==> src/rtl/seq_pkg.sv <==
// Shared types and sizes for the program-counter sequencer and its jump table.
package seq_pkg;

  typedef enum logic [1:0] {
    IDLE,
    RUN,
    MEM_WAIT,
    HALT
  } seq_state_t;

  localparam int JPTR_W    = 5;
  localparam int LUT_DEPTH = 32;

endpackage

==> src/rtl/jump_lut.sv <==
// Jump-target table: 32 programmable PC targets, one synchronous write port,
// one combinational read port, synchronous active-low clear.
module jump_lut
  import seq_pkg::*;
#(
  parameter int DATA_W = 10
) (
  input  logic              clk_i,
  input  logic              rst_ni,
  input  logic              we_i,
  input  logic [JPTR_W-1:0] waddr_i,
  input  logic [DATA_W-1:0] wdata_i,
  input  logic [JPTR_W-1:0] raddr_i,
  output logic [DATA_W-1:0] rdata_o
);

  logic [DATA_W-1:0] mem_q [LUT_DEPTH];

  always_ff @(posedge clk_i) begin
    if (!rst_ni) begin
      for (int i = 0; i < LUT_DEPTH; i++) begin
        mem_q[i] <= '0;
      end
    end else if (we_i) begin
      mem_q[waddr_i] <= wdata_i;
    end
  end

  assign rdata_o = mem_q[raddr_i];

endmodule

==> src/rtl/pc_sequencer.sv <==
// Program-counter sequencer: steps the PC from decoder outputs, stalls for
// fixed-latency memory ops, resolves jumps through the jump table.
module pc_sequencer
  import seq_pkg::*;
#(
  parameter int PC_W    = 10,
  parameter int MEM_LAT = 2,
  parameter int CNT_W   = 16
) (
  input  logic              Clk,
  input  logic              Reset,
  input  logic              Start,
  input  logic [PC_W-1:0]   Start_addr,
  input  logic              Jen,
  input  logic [JPTR_W-1:0] Jptr,
  input  logic              Done,
  input  logic              Load,
  input  logic              Store,
  input  logic              Lut_we,
  input  logic [JPTR_W-1:0] Lut_addr,
  input  logic [PC_W-1:0]   Lut_data,
  output logic [PC_W-1:0]   Prog_ctr,
  output logic              Instr_valid,
  output logic              Stall,
  output logic              Mem_commit,
  output logic              Ack,
  output logic [CNT_W-1:0]  Instr_cnt
);

  localparam int WAIT_W = (MEM_LAT > 1) ? $clog2(MEM_LAT) : 1;

  seq_state_t        state_q, state_d;
  logic [PC_W-1:0]   pc_q, pc_d;
  logic [CNT_W-1:0]  cnt_q, cnt_d;
  logic [WAIT_W-1:0] wait_q, wait_d;
  logic [PC_W-1:0]   lut_target;
  logic              advance;
  logic              stall_c;
  logic              commit_c;
  logic              mem_op;

  assign mem_op = Load | Store;

  // Table is only writable while no program runs, so a jump never races a rewrite.
  jump_lut #(
    .DATA_W(PC_W)
  ) u_jump_lut (
    .clk_i   (Clk),
    .rst_ni  (Reset),
    .we_i    (Lut_we && (state_q == IDLE)),
    .waddr_i (Lut_addr),
    .wdata_i (Lut_data),
    .raddr_i (Jptr),
    .rdata_o (lut_target)
  );

  always_comb begin
    state_d  = state_q;
    pc_d     = pc_q;
    cnt_d    = cnt_q;
    wait_d   = wait_q;
    advance  = 1'b0;
    stall_c  = 1'b0;
    commit_c = 1'b0;
    case (state_q)
      IDLE: begin
        if (Start) begin
          state_d = RUN;
          pc_d    = Start_addr;
          cnt_d   = '0;
        end
      end
      RUN: begin
        if (Done) begin
          state_d = HALT;
        end else if (mem_op) begin
          if (MEM_LAT > 0) begin
            state_d = MEM_WAIT;
            wait_d  = WAIT_W'(MEM_LAT - 1);
            stall_c = 1'b1;
          end else begin
            commit_c = 1'b1;
            advance  = 1'b1;
            pc_d     = pc_q + PC_W'(1);
          end
        end else if (Jen) begin
          advance = 1'b1;
          pc_d    = lut_target;
        end else begin
          advance = 1'b1;
          pc_d    = pc_q + PC_W'(1);
        end
      end
      MEM_WAIT: begin
        if (wait_q == '0) begin
          state_d  = RUN;
          commit_c = 1'b1;
          advance  = 1'b1;
          pc_d     = pc_q + PC_W'(1);
        end else begin
          stall_c = 1'b1;
          wait_d  = wait_q - WAIT_W'(1);
        end
      end
      HALT: begin
        if (!Start) begin
          state_d = IDLE;
        end
      end
      default: state_d = IDLE;
    endcase
    // Retired count sticks at all-ones rather than wrapping.
    if (advance && (cnt_q != '1)) begin
      cnt_d = cnt_q + CNT_W'(1);
    end
  end

  always_ff @(posedge Clk) begin
    if (!Reset) begin
      state_q <= IDLE;
      pc_q    <= '0;
      cnt_q   <= '0;
      wait_q  <= '0;
    end else begin
      state_q <= state_d;
      pc_q    <= pc_d;
      cnt_q   <= cnt_d;
      wait_q  <= wait_d;
    end
  end

  assign Prog_ctr    = pc_q;
  assign Instr_cnt   = cnt_q;
  assign Instr_valid = (state_q == RUN) || (state_q == MEM_WAIT);
  assign Ack         = (state_q == HALT);
  assign Stall       = stall_c;
  assign Mem_commit  = commit_c;

endmodule

==> config.mk <==
export PLATFORM = asap7
export DESIGN_NAME = pc_sequencer
export DESIGN_NICKNAME = d
export VERILOG_FILES = /design/src/rtl/seq_pkg.sv /design/src/rtl/jump_lut.sv /design/src/rtl/pc_sequencer.sv
export SDC_FILE = /design/constraint.sdc
export NUM_CORES = 1
export LEC_CHECK = 0
export ABC_CLOCK_PERIOD_IN_PS = 595
export BUFFER_PORTS_ARGS = -buffer_cell BUFx2_ASAP7_75t_R
export CAP_MARGIN = 20
export CELL_PAD_IN_SITES_DETAIL_PLACEMENT = 1
export CELL_PAD_IN_SITES_GLOBAL_PLACEMENT = 1
export CORE_MARGIN = 1
export CORE_UTILIZATION = 47
export CORNER = TC
export DETAILED_ROUTE_END_ITERATION = 12
export PLACE_DENSITY_LB_ADDON = 0.1
export RECOVER_POWER = 25
export SLEW_MARGIN = 10
export SYNTH_ARGS = -nofsm -noshare
export SYNTH_HDL_FRONTEND = slang
export SYNTH_SLANG_ARGS = --single-unit
==> constraint.sdc <==
# times in ps, capacitances in fF
create_clock -name Clk -period 595 [get_ports Clk]
set_input_delay 178.5 -clock Clk [delete_from_list [all_inputs] [get_ports Clk]]
set_output_delay 178.5 -clock Clk [all_outputs]
set_load 1 [all_outputs]
==> results by stage, run 1 <==
Die:
- The die is 25.27 um tall.
- The count of pins on the block boundary is between 60 and 70.
- After floorplanning, the core was divided into 85 placement rows.
- The die covers between 600 and 700 um2.
- The core region is 532.9 um2.
- The initial utilization of the core area, before any placement, comes to 0.4777.
- In this run the horizontal extent of the chip is 25.27 um.

Logic synthesis:
- The count of yosys warnings during synthesis is 1.
- In the synthesized netlist, the cells that appear most often are AO21x1, INVx1, DFFHQNx1.
- The number of instances in the synthesized netlist is 2,198.
- The average instance in the mapped netlist occupies about 0.12 um2.
- The synthesized design spends more area on one cell type than any other, namely DFFHQNx1.
- In this run, distinct cell masters in the synthesized netlist total 37.
- Counting flops with an async set or reset pin after synthesis yields a share of 0.
- The most used flip-flop cell after synthesis is DFFHQNx1.
- The post-synth design cell area is 254.6 um2.
- The share of the synthesized area in the top cell type is 0.3997.
- The post-synth net total is 2,236.
- After synthesis, the cell types taking the most area are DFFHQNx1, AO21x1, AND3x1, OA211x2, INVx1.
- Of the synthesized area, sequential elements account for 0.3997.
- Yosys instantiated no cell more often than AO21x1.
- The synthesized design contains 349 register bits.

STA:
- The clock period minus final worst setup slack is 520.1 ps.
- The final number of max-transition violations is 51.
- In the post-route analysis, the smallest setup slack over all paths is 74.94 ps.
- The worst pin sits at a relative slew slack of -0.1541.
- The total of endpoints with negative setup slack in the final report is 0.
- In the finished design, the share of the clock period the worst path needs comes to 0.8740.
- The hold violation count in the final report is 0.
- The transition time at the pin with the least slew margin is 369.3 ps.
- The total negative slack for setup checks is 0 ps.
- The maximum clock frequency is ~1.9 GHz.
- The worst-case clock skew is ~9 ps.
- Setup repair after global routing left no endpoint under its margin.

Worst setup path:
- The startpoint-to-endpoint class of the critical path is register to output port.
- The capture point of the critical path is Instr_valid.
- Of all nets on the critical path, the largest fanout is 11.
- In this run the critical register-to-register path is captured at u_jump_lut.mem_q[21][2]$_SDFFCE_PN0P_.
- The worst setup path is launched from a register.
- The type of element capturing the critical path is an output port.
- The reg-to-reg critical path startpoint is state_q[1]$_SDFFE_PN0P_.
- The required time at the endpoint of the critical path is 417 ps.
- The logic depth of the worst register-to-register path is 5.
- The beginning of the critical path is state_q[1]$_SDFFE_PN0P_.
- The worst reg-to-reg setup slack is just over 200 ps.
- For the worst setup path, the data arrival time is 342 ps.

Detailed routing:
- Summing over every cut layer, the via total after detailed routing is 19,404.
- In the detailed route, the total length drawn on M4 is 623 um.
- The total wire length after detailed routing is 6.778 mm.
- The average detailed-routed wire length per instance is around 2.9 um.
- The amount of wire on M3 after detailed routing is 3.149 mm.
- After the first detailed-routing iteration, the DRC count stood at between 500 and 600.
- The count of antenna-violating nets left after detailed routing is 0.
- The detailed-routing iteration count for the pre-antenna-repair pass is 4.
- The post-detailed-route via-to-cell ratio is 8.342.
- The wire length on M2 is 2.896 mm.
- The remaining routing DRC violations is 0.

Pwr:
- The share of power burned in the clock network is 0.374.
- The sequential group share of total power is 0.513.
- In this run the static leakage power is 0.2484 uW.
- The part of the power in combinational logic is 0.113.
- In this run the power density over the cells is approximately 5300 nW/um2.
- Of the total power, the share spent switching nets is 0.2568.
- In this run the power spent charging and discharging nets is 358.2 uW.
- The internal portion of the total power is 1036 uW.
- The maximum ir drop on the vdd rail is 2.064 mV.
- The total power after layout is about 1400 uW.

Clock network:
- The number of hold buffers added after CTS is 0.
- CTS built an H-tree with a depth of 1.
- In this run, CTS created clock tree buffers numbering 21.
- No sink is reached through more buffers than the 3 on the longest clock path.
- The clock input transition at the sequential cells of the worst setup and hold paths is ~17 ps.
- The number of resized instances in the post-cts repair step is 0.
- The clock latency of the later-clocked register in the worst-skew pair is 92 ps.
- Clock tree synthesis selected as its root buffer the cell BUFx8.
- Once the clock tree was built, the setup fixing pass inserted 0 buffers.
- The tree built by TritonCTS fans out to 349 sinks.
- TritonCTS built the clock tree.

Placed design:
- The placer's final routability congestion estimate is 0.5701.
- The number of I/O port buffers is 67.
- Prior to clock tree synthesis, the placed netlist has a worst setup slack of around 53 ps.
- Summed over all nets, the half-perimeter wirelength after detailed placement is 4.229 mm.
- The placed standard-cell area is ~250 um2.

Global route:
- Entering global routing, the biggest net connects around 170 pins.
- The via count of the first global-routing pass is roughly 18,000.
- The first global-routing pass estimated approximately 10 mm of wire.
- In the global route stage, overall resource usage came out at 0.1238.
- Global routing finished with a remaining overflow of 0.

Hold path:
- The type of the tightest min-delay check is register to register.

Finish:
- The signed area change from the synthesized netlist to the final layout is 2.984%.
- The ratio of cells with drive above 1 in the final layout is 0.1823.
- Summing all non-filler instances in the final layout gives an area of 262.2 um2.
- The total inserted antenna cells is 0.
- Measured on the finished design, the core utilization comes to 0.4920.
- The number of nets in the layout is 2,180.

Run status:
- The checks that failed: slew limit.
- The run finished, with violations left.

Flow run:
- Max-cap violations in this run came to 0.
[sequential cells by signal, summed over array words and instances (netlist names)]
name and count:
u_jump_lut.mem_q 320, state_q 2, Prog_ctr 10, wait_q 1, Instr_cnt 16
[worst max-delay path, stage by stage (launching register included)]
cell      delay (ps)
DFFHQNx1          87
INVx1             42
AND2x2            43
NOR2x1            37
INVx1             14
BUFx2             22
[metal layers]
layer,global-route usage,vias up,part of all wire
M4,0.02431,73,0.092
M2,0.3172,11075,0.43
M5,0.01718,0,0.016
M6,0,0,0
M3,0.2436,992,0.46
M7,0,-,0
M1,-,7264,-
[worst min path at each step]
stage                               from                         to  slack [ps]  cells past startpoint
2_1_floorplan  Instr_cnt[5]$_SDFFE_PN0P_  Instr_cnt[5]$_SDFFE_PN0P_          52                      1
3_3_place_gp   Instr_cnt[5]$_SDFFE_PN0P_  Instr_cnt[5]$_SDFFE_PN0P_          54                      1
3_5_place_dp   Instr_cnt[5]$_SDFFE_PN0P_  Instr_cnt[5]$_SDFFE_PN0P_          55                      1
4_1_cts        Instr_cnt[5]$_SDFFE_PN0P_  Instr_cnt[5]$_SDFFE_PN0P_          55                      1
5_1_grt        Instr_cnt[5]$_SDFFE_PN0P_  Instr_cnt[5]$_SDFFE_PN0P_          56                      1
6_report       Instr_cnt[5]$_SDFFE_PN0P_  Instr_cnt[5]$_SDFFE_PN0P_          54                      1
[cells by family after synthesis]
| logic type | after synthesis | share of synthesized area |
|---|---|---|
| AOI/OAI and AO/OA | 591 | 0.2323 |
| xor gates and xnor gates | 7 | 0.004410 |
| buffers and inverters | 526 | 0.1113 |
| DFF | 349 | 0.3997 |
| and+or+nand+nor | 725 | 0.2522 |
[stage by stage]
step | cells | hold WS [ps]
after CTS | 2326 | 54.69
after detailed placement | 2289 | 54.65
final | 2326 | 54.44
after global routing | 2326 | 55.75
after global placement | 2289 | 53.54
after floorplan | 2198 | 52.25
[cell type report]
cell class                 instances  area, um2
inverter                         366      16.04
clock buffer                      32      7.625
timing repair buffer              81      6.692
multi-input combinational       1323      124.5
tap                              170      4.957
sequential                       349      101.8
fill                            3685      270.7
clock inverter                     5     0.6415
[power groups by stage]
| stage | sequential [uW] | clock (uW) | combinational (uW) |
|---|---|---|---|
| 5_1_grt | 714 | 543 | 165 |
| 6_report | 715 | 521 | 158 |
| 4_1_cts | 716 | 524 | 158 |
| 2_1_floorplan | 737 | 0 | 132 |
| 3_5_place_dp | 739 | 0 | 157 |
| 3_3_place_gp | 739 | 0 | 156 |
[cell usage in the layout, fill, tap and decap left out, types with 23 or more instances in the layout]
cell / netlist / final
AND2x2: 58 / 58
AND3x1: 342 / 342
AO21x1: 367 / 367
BUFx2: 143 / 70
DFFHQNx1: 349 / 349
INVx1: 364 / 364
NAND2x1: 166 / 166
NOR2x1: 23 / 23
OA211x2: 146 / 146
OR2x2: 28 / 28
OR3x1: 80 / 80
(Power assumes the default switching activity.)
==> inputs of run 2 (changes only) <==
--- a/config.mk
+++ b/config.mk
@@ -17,5 +17,5 @@
 export PLACE_DENSITY_LB_ADDON = 0.1
 export RECOVER_POWER = 25
-export SLEW_MARGIN = 10
+export SLEW_MARGIN = 20
 export SYNTH_ARGS = -nofsm -noshare
 export SYNTH_HDL_FRONTEND = slang
==> constraint.sdc (replaced) <==
# times in ps, capacitances in fF
create_clock -name Clk -period 595 [get_ports Clk]
set_input_delay 59.5 -clock Clk [delete_from_list [all_inputs] [get_ports Clk]]
set_output_delay 59.5 -clock Clk [all_outputs]
set_load 1 [all_outputs]
==> results by stage, run 2 (synthesis gave the netlist of run 1 again) <==
STA:
- Setup violations remaining at the end of the flow were counted as 0.
- The worst-case clock skew is 9.618 ps.
- The total negative slack for setup checks is 0 ps.
- Dividing the final minimum period by the clock period gives 0.6776.
- The maximum clock frequency is 2.480 GHz.
- Headroom to the max-slew limit came out at 0.2440.
- For the pin with the worst max-slew slack, the measured transition is 241.9 ps.
- The hold violation count in the final report was 0.
- The worst path in the final design needs a cycle of 403.2 ps, including I/O delays and setup.
- Setup repair after global routing left no endpoint under its margin.
- Hold timing on the final database bottoms out at a slack of 13.67 ps.
- The final number of max-transition violations was 0.

Detailed routing:
- The detailed router placed 19,377 vias in this run.
- In the routed layout, each cell is associated on average with a via count of 8.334.
- The total wire length after detailed routing is ~6.8 mm.
- In the routed design, unresolved DRC markers number 0.
- The detailed router finished its first iteration with 455 violations.
- Dividing the detail-routed wire length by the instance count gives 2.903 um.
- The detail route stage leaves a number of antenna-violating nets equal to 0.
- The first detailed-routing pass took 5 iterations.

Finish:
- The register with the most flip-flops in the layout has 320 of them.
- More flip-flops sit in one register than any other, and that register is u_jump_lut.mem_q.
- The final design instance area without fill is ~260 um2.
- Of the cells placed in the final design, the portion with a size suffix greater than 1 is 0.1819.
- The leading cell type in the layout, fill and taps excluded is AO21x1.
- 0 antenna diodes ended up in the layout.
- From synthesis to final layout, the design area changed by 3.774%.
- For this run, the post-layout net count is roughly 2,200.
- The top cell types in the final layout, fill and taps aside, are AO21x1, INVx1, DFFHQNx1.
- After the flow finishes, the layout carries non-filler instances totaling 2,325.

Worst setup path:
- For flop-to-flop paths, the worst setup slack is 216 ps.
- Following the worst setup path forward leads to its endpoint at Instr_valid.
- In this run the critical register-to-register path is captured at u_jump_lut.mem_q[21][5]$_SDFFCE_PN0P_.
- The worst setup path is launched from a register.
- Traced cell by cell, the critical path runs through INVx1 > AND2x2 > NOR2x1 > INVx1 > BUFx2.
- The largest single stage delay on the critical path is about 86 ps.
- The reg-to-reg critical path startpoint is state_q[1]$_SDFFE_PN0P_.
- Tracing the worst setup path back leads to its startpoint at state_q[1]$_SDFFE_PN0P_.
- The largest fanout on the critical path is 11.
- The logic depth of the worst register-to-register path is 5.
- The worst endpoint data arrival time is around 340 ps.
- The worst setup path is of the register to output port kind.
- The most used cell along the critical path is INVx1.
- The required time at the endpoint of the critical path is 536 ps.
- The type of element capturing the critical path is an output port.
- The cell with the biggest individual delay on the critical path is DFFHQNx1.

Placed design:
- The count of buffers added on input and output ports is 67.
- Summed over all nets, the half-perimeter wirelength after detailed placement is 4.244 mm.
- The placed standard-cell area is 253.4 um2.
- Routability-driven placement finished with a final weighted congestion of around 0.57.
- The number of placed instances, taps included, is 2,284.

Pwr:
- The internal portion of the total power is ~1100 uW.
- VDD sags by at most 2.107 mV.
- The part of the power in combinational logic is 0.110.
- The total power after layout is 1458 uW.
- The areal power density over the cells is 5518 nW/um2.
- The leakage power is 0.2524 uW.
- The power dissipated by switching net loads is 364.0 uW.
- Of the total power, the share spent switching nets is 0.2497.
- The sequential group share of total power is 0.491.
- Of the total power, the clock network draws 0.399.

Global route:
- The wire length of the first global-routing pass is about 10 mm.
- For this run, the total global-route usage over all layers was measured as 0.1222.
- The via count of the first global-routing pass is about 17,000.
- The remaining global-route overflow is 0.
- Entering global routing, the biggest net connects 169 pins.

Clock network:
- TritonCTS built the clock tree.
- The total number of clock tree sinks is around 350.
- The number of H-tree levels is 1.
- The number of resized instances in the post-cts repair step is 0.
- The clock latency of the later-clocked register in the worst-skew pair is 95 ps.
- The clock input transition at the sequential cells of the worst setup and hold paths is 16 ps.
- In this run the deepest clock path goes through 3 buffers.
- The number of buffers inserted during clock tree synthesis is 21.
- The library cell used as clock root buffer is BUFx8.

Die:
- The floorplan has 85 rows.
- From bottom edge to top edge, the die measures between 20 and 30 um.
- The initial utilization of the core area, before any placement, comes to 0.4777.
- The die area is 638.7 um2.
- The core region is ~530 um2.
- From left edge to right edge, the die measures approximately 25 um.
- The count of pins on the block boundary is just under 70.

Run status:
- The flow ran to the end, and the final reports show no timing, DRC or antenna violations.

Flow run:
- The number of max-capacitance violations reported is 0.

Hold path:
- The type of the tightest min-delay check is input pin to register.
[run 2: changes by cell type in the layout (fill, tap and decap cells not counted)]
cell / before / now
BUFx4f: 6 / 3
BUFx10: 3 / 9
INVx3: 3 / 2
BUFx6f: 8 / 3
INVx5: 1 / 0
BUFx2: 70 / 66
BUFx8: 3 / 4
CKINVDCx5p33: 1 / 0
BUFx24: 0 / 5
INVx8: 0 / 2
[run 2: worst min path at each step]
stage,start,to,cells after the start
6_report,Start,state_q[0]$_SDFFE_PN0P_,4
2_1_floorplan,Instr_cnt[5]$_SDFFE_PN0P_,Instr_cnt[5]$_SDFFE_PN0P_,1
4_1_cts,Start,state_q[0]$_SDFFE_PN0P_,4
3_5_place_dp,Instr_cnt[5]$_SDFFE_PN0P_,Instr_cnt[5]$_SDFFE_PN0P_,1
3_3_place_gp,Instr_cnt[5]$_SDFFE_PN0P_,Instr_cnt[5]$_SDFFE_PN0P_,1
5_1_grt,Start,state_q[0]$_SDFFE_PN0P_,4
[run 2: what timing repair did]
item                                   4_1_cts  5_1_grt
endpoints found under the hold margin        1        0
hold buffers                                 1        0
setup buffers                                0        0
[run 2: layout make-up]
type | instances | area [um2]
Multi-Input combinational cell | 1323 | 124.5
Clock buffer | 33 | 8.952
Timing Repair Buffer | 80 | 7.582
Inverter | 366 | 16.04
Fill cell | 3675 | 268.7
Clock inverter | 4 | 0.4374
Sequential cell | 349 | 101.8
Tap cell | 170 | 4.957
[run 2: worst max-delay path, delay by kind of cell (launching register included)]
family | cells | cell delay (ps)
DFF | 1 | 86
and+or+nand+nor | 2 | 82
buffers and inverters | 3 | 79
[run 2: through the flow]
step           worst slack, ps    util
2_1_floorplan            292.8       -
3_3_place_gp             163.2  0.4756
3_5_place_dp             157.8  0.4756
4_1_cts                  187.5  0.4934
5_1_grt                  174.3  0.4958
6_report                 191.8  0.4958
[run 2: metal layers]
metal,wire length [um],share of wire,vias up,global-route usage
M1,-,-,7262,-
M2,2935,0.43,11087,0.3159
M3,3123,0.46,957,0.2399
M4,615,0.091,71,0.02611
M5,75,0.011,0,0.01285
M6,0,0,0,0
M7,0,0,-,0
[run 2: power by group through the flow]
stage	Sequential [uW]	Clock (uW)	Combinational, uW
6_report	715	582	161
5_1_grt	714	604	167
4_1_cts	716	584	157
3_5_place_dp	739	0	156
3_3_place_gp	739	0	156
2_1_floorplan	737	0	132
==> inputs of run 3 (changes only) <==
- ABC_CLOCK_PERIOD_IN_PS: 595 -> 320
- CORE_UTILIZATION: 47 -> 44
- clock period: 595 -> 320 ps (I/O delays scaled with it)
==> results by stage, run 3 (synthesis gave the netlist of run 1 again) <==
Run status:
- The run finished with clean final reports.

Detailed routing:
- Detailed routing placed a total of 3.509 mm of wire on M3.
- In the routed design, unresolved DRC markers number 0.
- Dividing the detail-routed wire length by the instance count gives 3.037 um.
- In this run the top signal layer used is M5.
- The wire length on M2 is 3.018 mm.
- After detailed routing, the M4 layer carries 643 um of wire.
- After detailed routing, the number of vias per cell comes to 8.375.
- The via total after detailed routing is 20,108.
- The count of antenna-violating nets left after detailed routing is 0.
- The detailed-routing iteration count for the pre-antenna-repair pass is 4.
- The detailed router finished its first iteration with 507 violations.
- The final layout contains routed wiring with a total length of 7.291 mm.

Pwr:
- Across the VDD grid, the largest voltage drop is 4.383 mV.
- Cell internal power was estimated by the tool at roughly 2000 uW.
- The switching power as a share of total power is 0.2528.
- For this design the total switching power over the nets is 675.3 uW.
- Of the total power, combinational logic draws 0.127.
- The leakage power is 0.2639 uW.
- The areal power density over the cells is 9819 nW/um2.
- The share of total power dissipated in sequential elements is 0.496.
- The share of power burned in the clock network is 0.377.

STA:
- Subtracting the final worst setup slack from the clock period gives 315.0 ps.
- The worst pin sits at a relative slew slack of 0.3994.
- The final number of max-transition violations came to 0.
- The total of endpoints with negative setup slack in the final report is 0.
- The hold violation count in the final report was 0.
- Adding up every negative setup slack in the final design gives 0 ps.
- The maximum clock frequency is 3.174 GHz.
- Setup repair after global routing left no endpoint under its margin.
- The worst hold slack after final layout is 2.695 ps.
- For the pin with the worst max-slew slack, the measured transition is approximately 190 ps.
- The worst-case clock skew is 8.851 ps.
- Dividing the final minimum period by the clock period gives 0.9845.

Finish:
- Leaving out fill and tap cells, the most frequent cell in the layout is AO21x1.
- The final non-filler cell total is 2,401.
- The number of fill cells in the layout is 3,846.
- 0 antenna diodes ended up in the layout.
- The ratio of cells with drive above 1 in the final layout is 0.2121.
- The number of nets in the layout is 2,252.
- Summing all multi-input logic gate instances after layout gives between 100 and 150 um2.
- The signed area change from the synthesized netlist to the final layout is 6.867%.
- With fillers left out, the area of the finished cells amounts to 272.1 um2.
- The register with the most flip-flops in the layout has 320 of them.
- For this run, the share of the core covered by cells in the final layout is 0.4776.
- The register with the highest flop count is u_jump_lut.mem_q.
- Leaving out fill and tap cells, the most frequent cells in the layout are AO21x1, INVx1, DFFHQNx1.
- Registers take roughly 100 um2.

Placed design:
- Detailed placement ended at an HPWL of 4.765 mm.
- Routability-driven placement finished with a final weighted congestion of 0.5914.
- The number of cells in the design after placement is 2,337.
- The placed standard-cell area is roughly 260 um2.
- Input and output buffers added on the ports amount to 67.

Global route:
- The overall global routing resource usage is 0.1254.
- The via count of the first global-routing pass was 17,856.
- Entering global routing, the biggest net connects 133 pins.
- Summed over all layers, the global routing overflow is 0.
- The wire length of the first global-routing pass is 10.59 mm.

Hold path:
- The number of cells on the worst hold path is 5.
- The min-delay analysis places its worst path in the category input pin to register.
- The terminating pin of the worst hold path is wait_q$_SDFFE_PN0P_.
- The worst hold path begins at Done.

Die:
- For this configuration, the core starts out at a cell density of 0.4469.
- In this run the core area contains 88 standard-cell rows.
- The floorplan step set the die height to roughly 26 um.
- For this design the top-level I/O count stands at 68.
- The floorplan core area is 569.7 um2.
- The die area is between 600 and 700 um2.
- The width of the die is 26.05 um.

Flow run:
- The number of max-capacitance violations reported is 0.

Worst setup path:
- The reg-to-reg critical path startpoint is Instr_cnt[1]$_SDFFE_PN0P_.
- The slowest stage of the critical path belongs to the cell OR4x2.
- The biggest cell delay along the critical path is 65 ps.
- The startpoint-to-endpoint class of the critical path is register to register.
- The largest fanout on the critical path is 7.
- Traced cell by cell, the critical path runs through OR4x2 > OR3x1 > OR4x1 > OR2x2 > AO21x1 > OA211x2.
- In this run the critical register-to-register path is captured at Instr_cnt[14]$_SDFFE_PN0P_.
- The kind of start point of the critical path is a register.
- For flop-to-flop paths, the worst setup slack is 5 ps.
- The required time at the endpoint of the critical path is 405 ps.
- Data on the critical path arrives at its endpoint at 400 ps.
- The logic depth of the worst register-to-register path is 6.
- STA classifies the critical path endpoint as a register.

Clock network:
- The later pin in the worst-skew pair is clocked with a latency of 94 ps.
- The root buffer cell chosen for the clock tree is BUFx8.
- The clock input transition at the sequential cells of the worst setup and hold paths is 16 ps.
- The number of H-tree levels is 1.
- The clock net in this run drives a total of 349 sinks.
- Buffers inserted during clock tree synthesis total 21.
- TritonCTS built the clock tree.
- The maximum number of buffers from clock root to sink is 3.
run 3: changes by cell type in the layout (fill, tap and decap cells not counted), moves of 3 or more:
cell | before | now
BUFx10 | 9 | 2
BUFx2 | 66 | 98
BUFx24 | 5 | 8
BUFx3 | 5 | 28
BUFx6f | 3 | 24
NAND2x1 | 166 | 163
NAND2x2 | 0 | 3
run 3: what timing repair did:
| action | in CTS | in global routing |
|---|---|---|
| pin swaps | 2 | 2 |
| setup endpoints to repair | 13 | 138 |
| gates cloned | 0 | 1 |
| hold endpoints to repair | 18 | 1 |
| setup buffers | 5 | 5 |
| gates resized for setup | 7 | 6 |
| hold buffers | 17 | 1 |
run 3: worst max-delay path by stage:
| stage | start | to | slack (ps) | cells past startpoint |
|---|---|---|---|---|
| final | Instr_cnt[1]$_SDFFE_PN0P_ | Instr_cnt[14]$_SDFFE_PN0P_ | 5 | 6 |
| after global routing | state_q[1]$_SDFFE_PN0P_ | Instr_cnt[7]$_SDFFE_PN0P_ | 0.3 | 6 |
| after CTS | state_q[0]$_SDFFE_PN0P_ | Instr_valid | 0.1 | 6 |
| after detailed placement | state_q[1]$_SDFFE_PN0P_ | Instr_cnt[7]$_SDFFE_PN0P_ | -22 | 6 |
| after global placement | state_q[1]$_SDFFE_PN0P_ | Instr_cnt[7]$_SDFFE_PN0P_ | -7 | 6 |
| after floorplan | Instr_cnt[3]$_SDFFE_PN0P_ | Instr_cnt[14]$_SDFFE_PN0P_ | 28 | 6 |
run 3: area by class of cell:
type | count | share of cell area
well taps | 176 | 0.01886
multi-input cells | 1324 | 0.4601
clock buffers | 32 | 0.03006
inverters | 366 | 0.05900
clock inverters | 2 | 0.0008039
flip-flops and latches | 349 | 0.3741
repair buffers | 152 | 0.05707
run 3: worst max-delay path, delay by kind of cell (launching register included):
family          cells  cell delay (ps)
simple gates        4              191
flops               1               63
compound gates      2               51
run 3: power by group through the flow:
stage          sequential, uW  combinational (uW)  clock [uW]
6_report                 1320                 339        1010
5_1_grt                  1320                 353        1050
4_1_cts                  1330                 330        1010
3_5_place_dp             1370                 321           0
3_3_place_gp             1370                 320           0
2_1_floorplan            1370                 245           0
run 3: routing by layer:
layer / global-route usage / vias to the layer above
M1: - / 7405
M5: 0.01740 / 0
M6: 0 / 0
M7: 0 / -
M4: 0.01825 / 88
M3: 0.2545 / 1119
M2: 0.3179 / 11496
run 3: metrics by stage:
| step | power, uW | worst slack (ps) |
|---|---|---|
| 3_5_place_dp | 1692 | -22.27 |
| 4_1_cts | 2670 | 0.1094 |
| 6_report | 2671 | 4.964 |
| 2_1_floorplan | 1616 | 27.61 |
| 5_1_grt | 2722 | 0.3004 |
| 3_3_place_gp | 1691 | -7.325 |
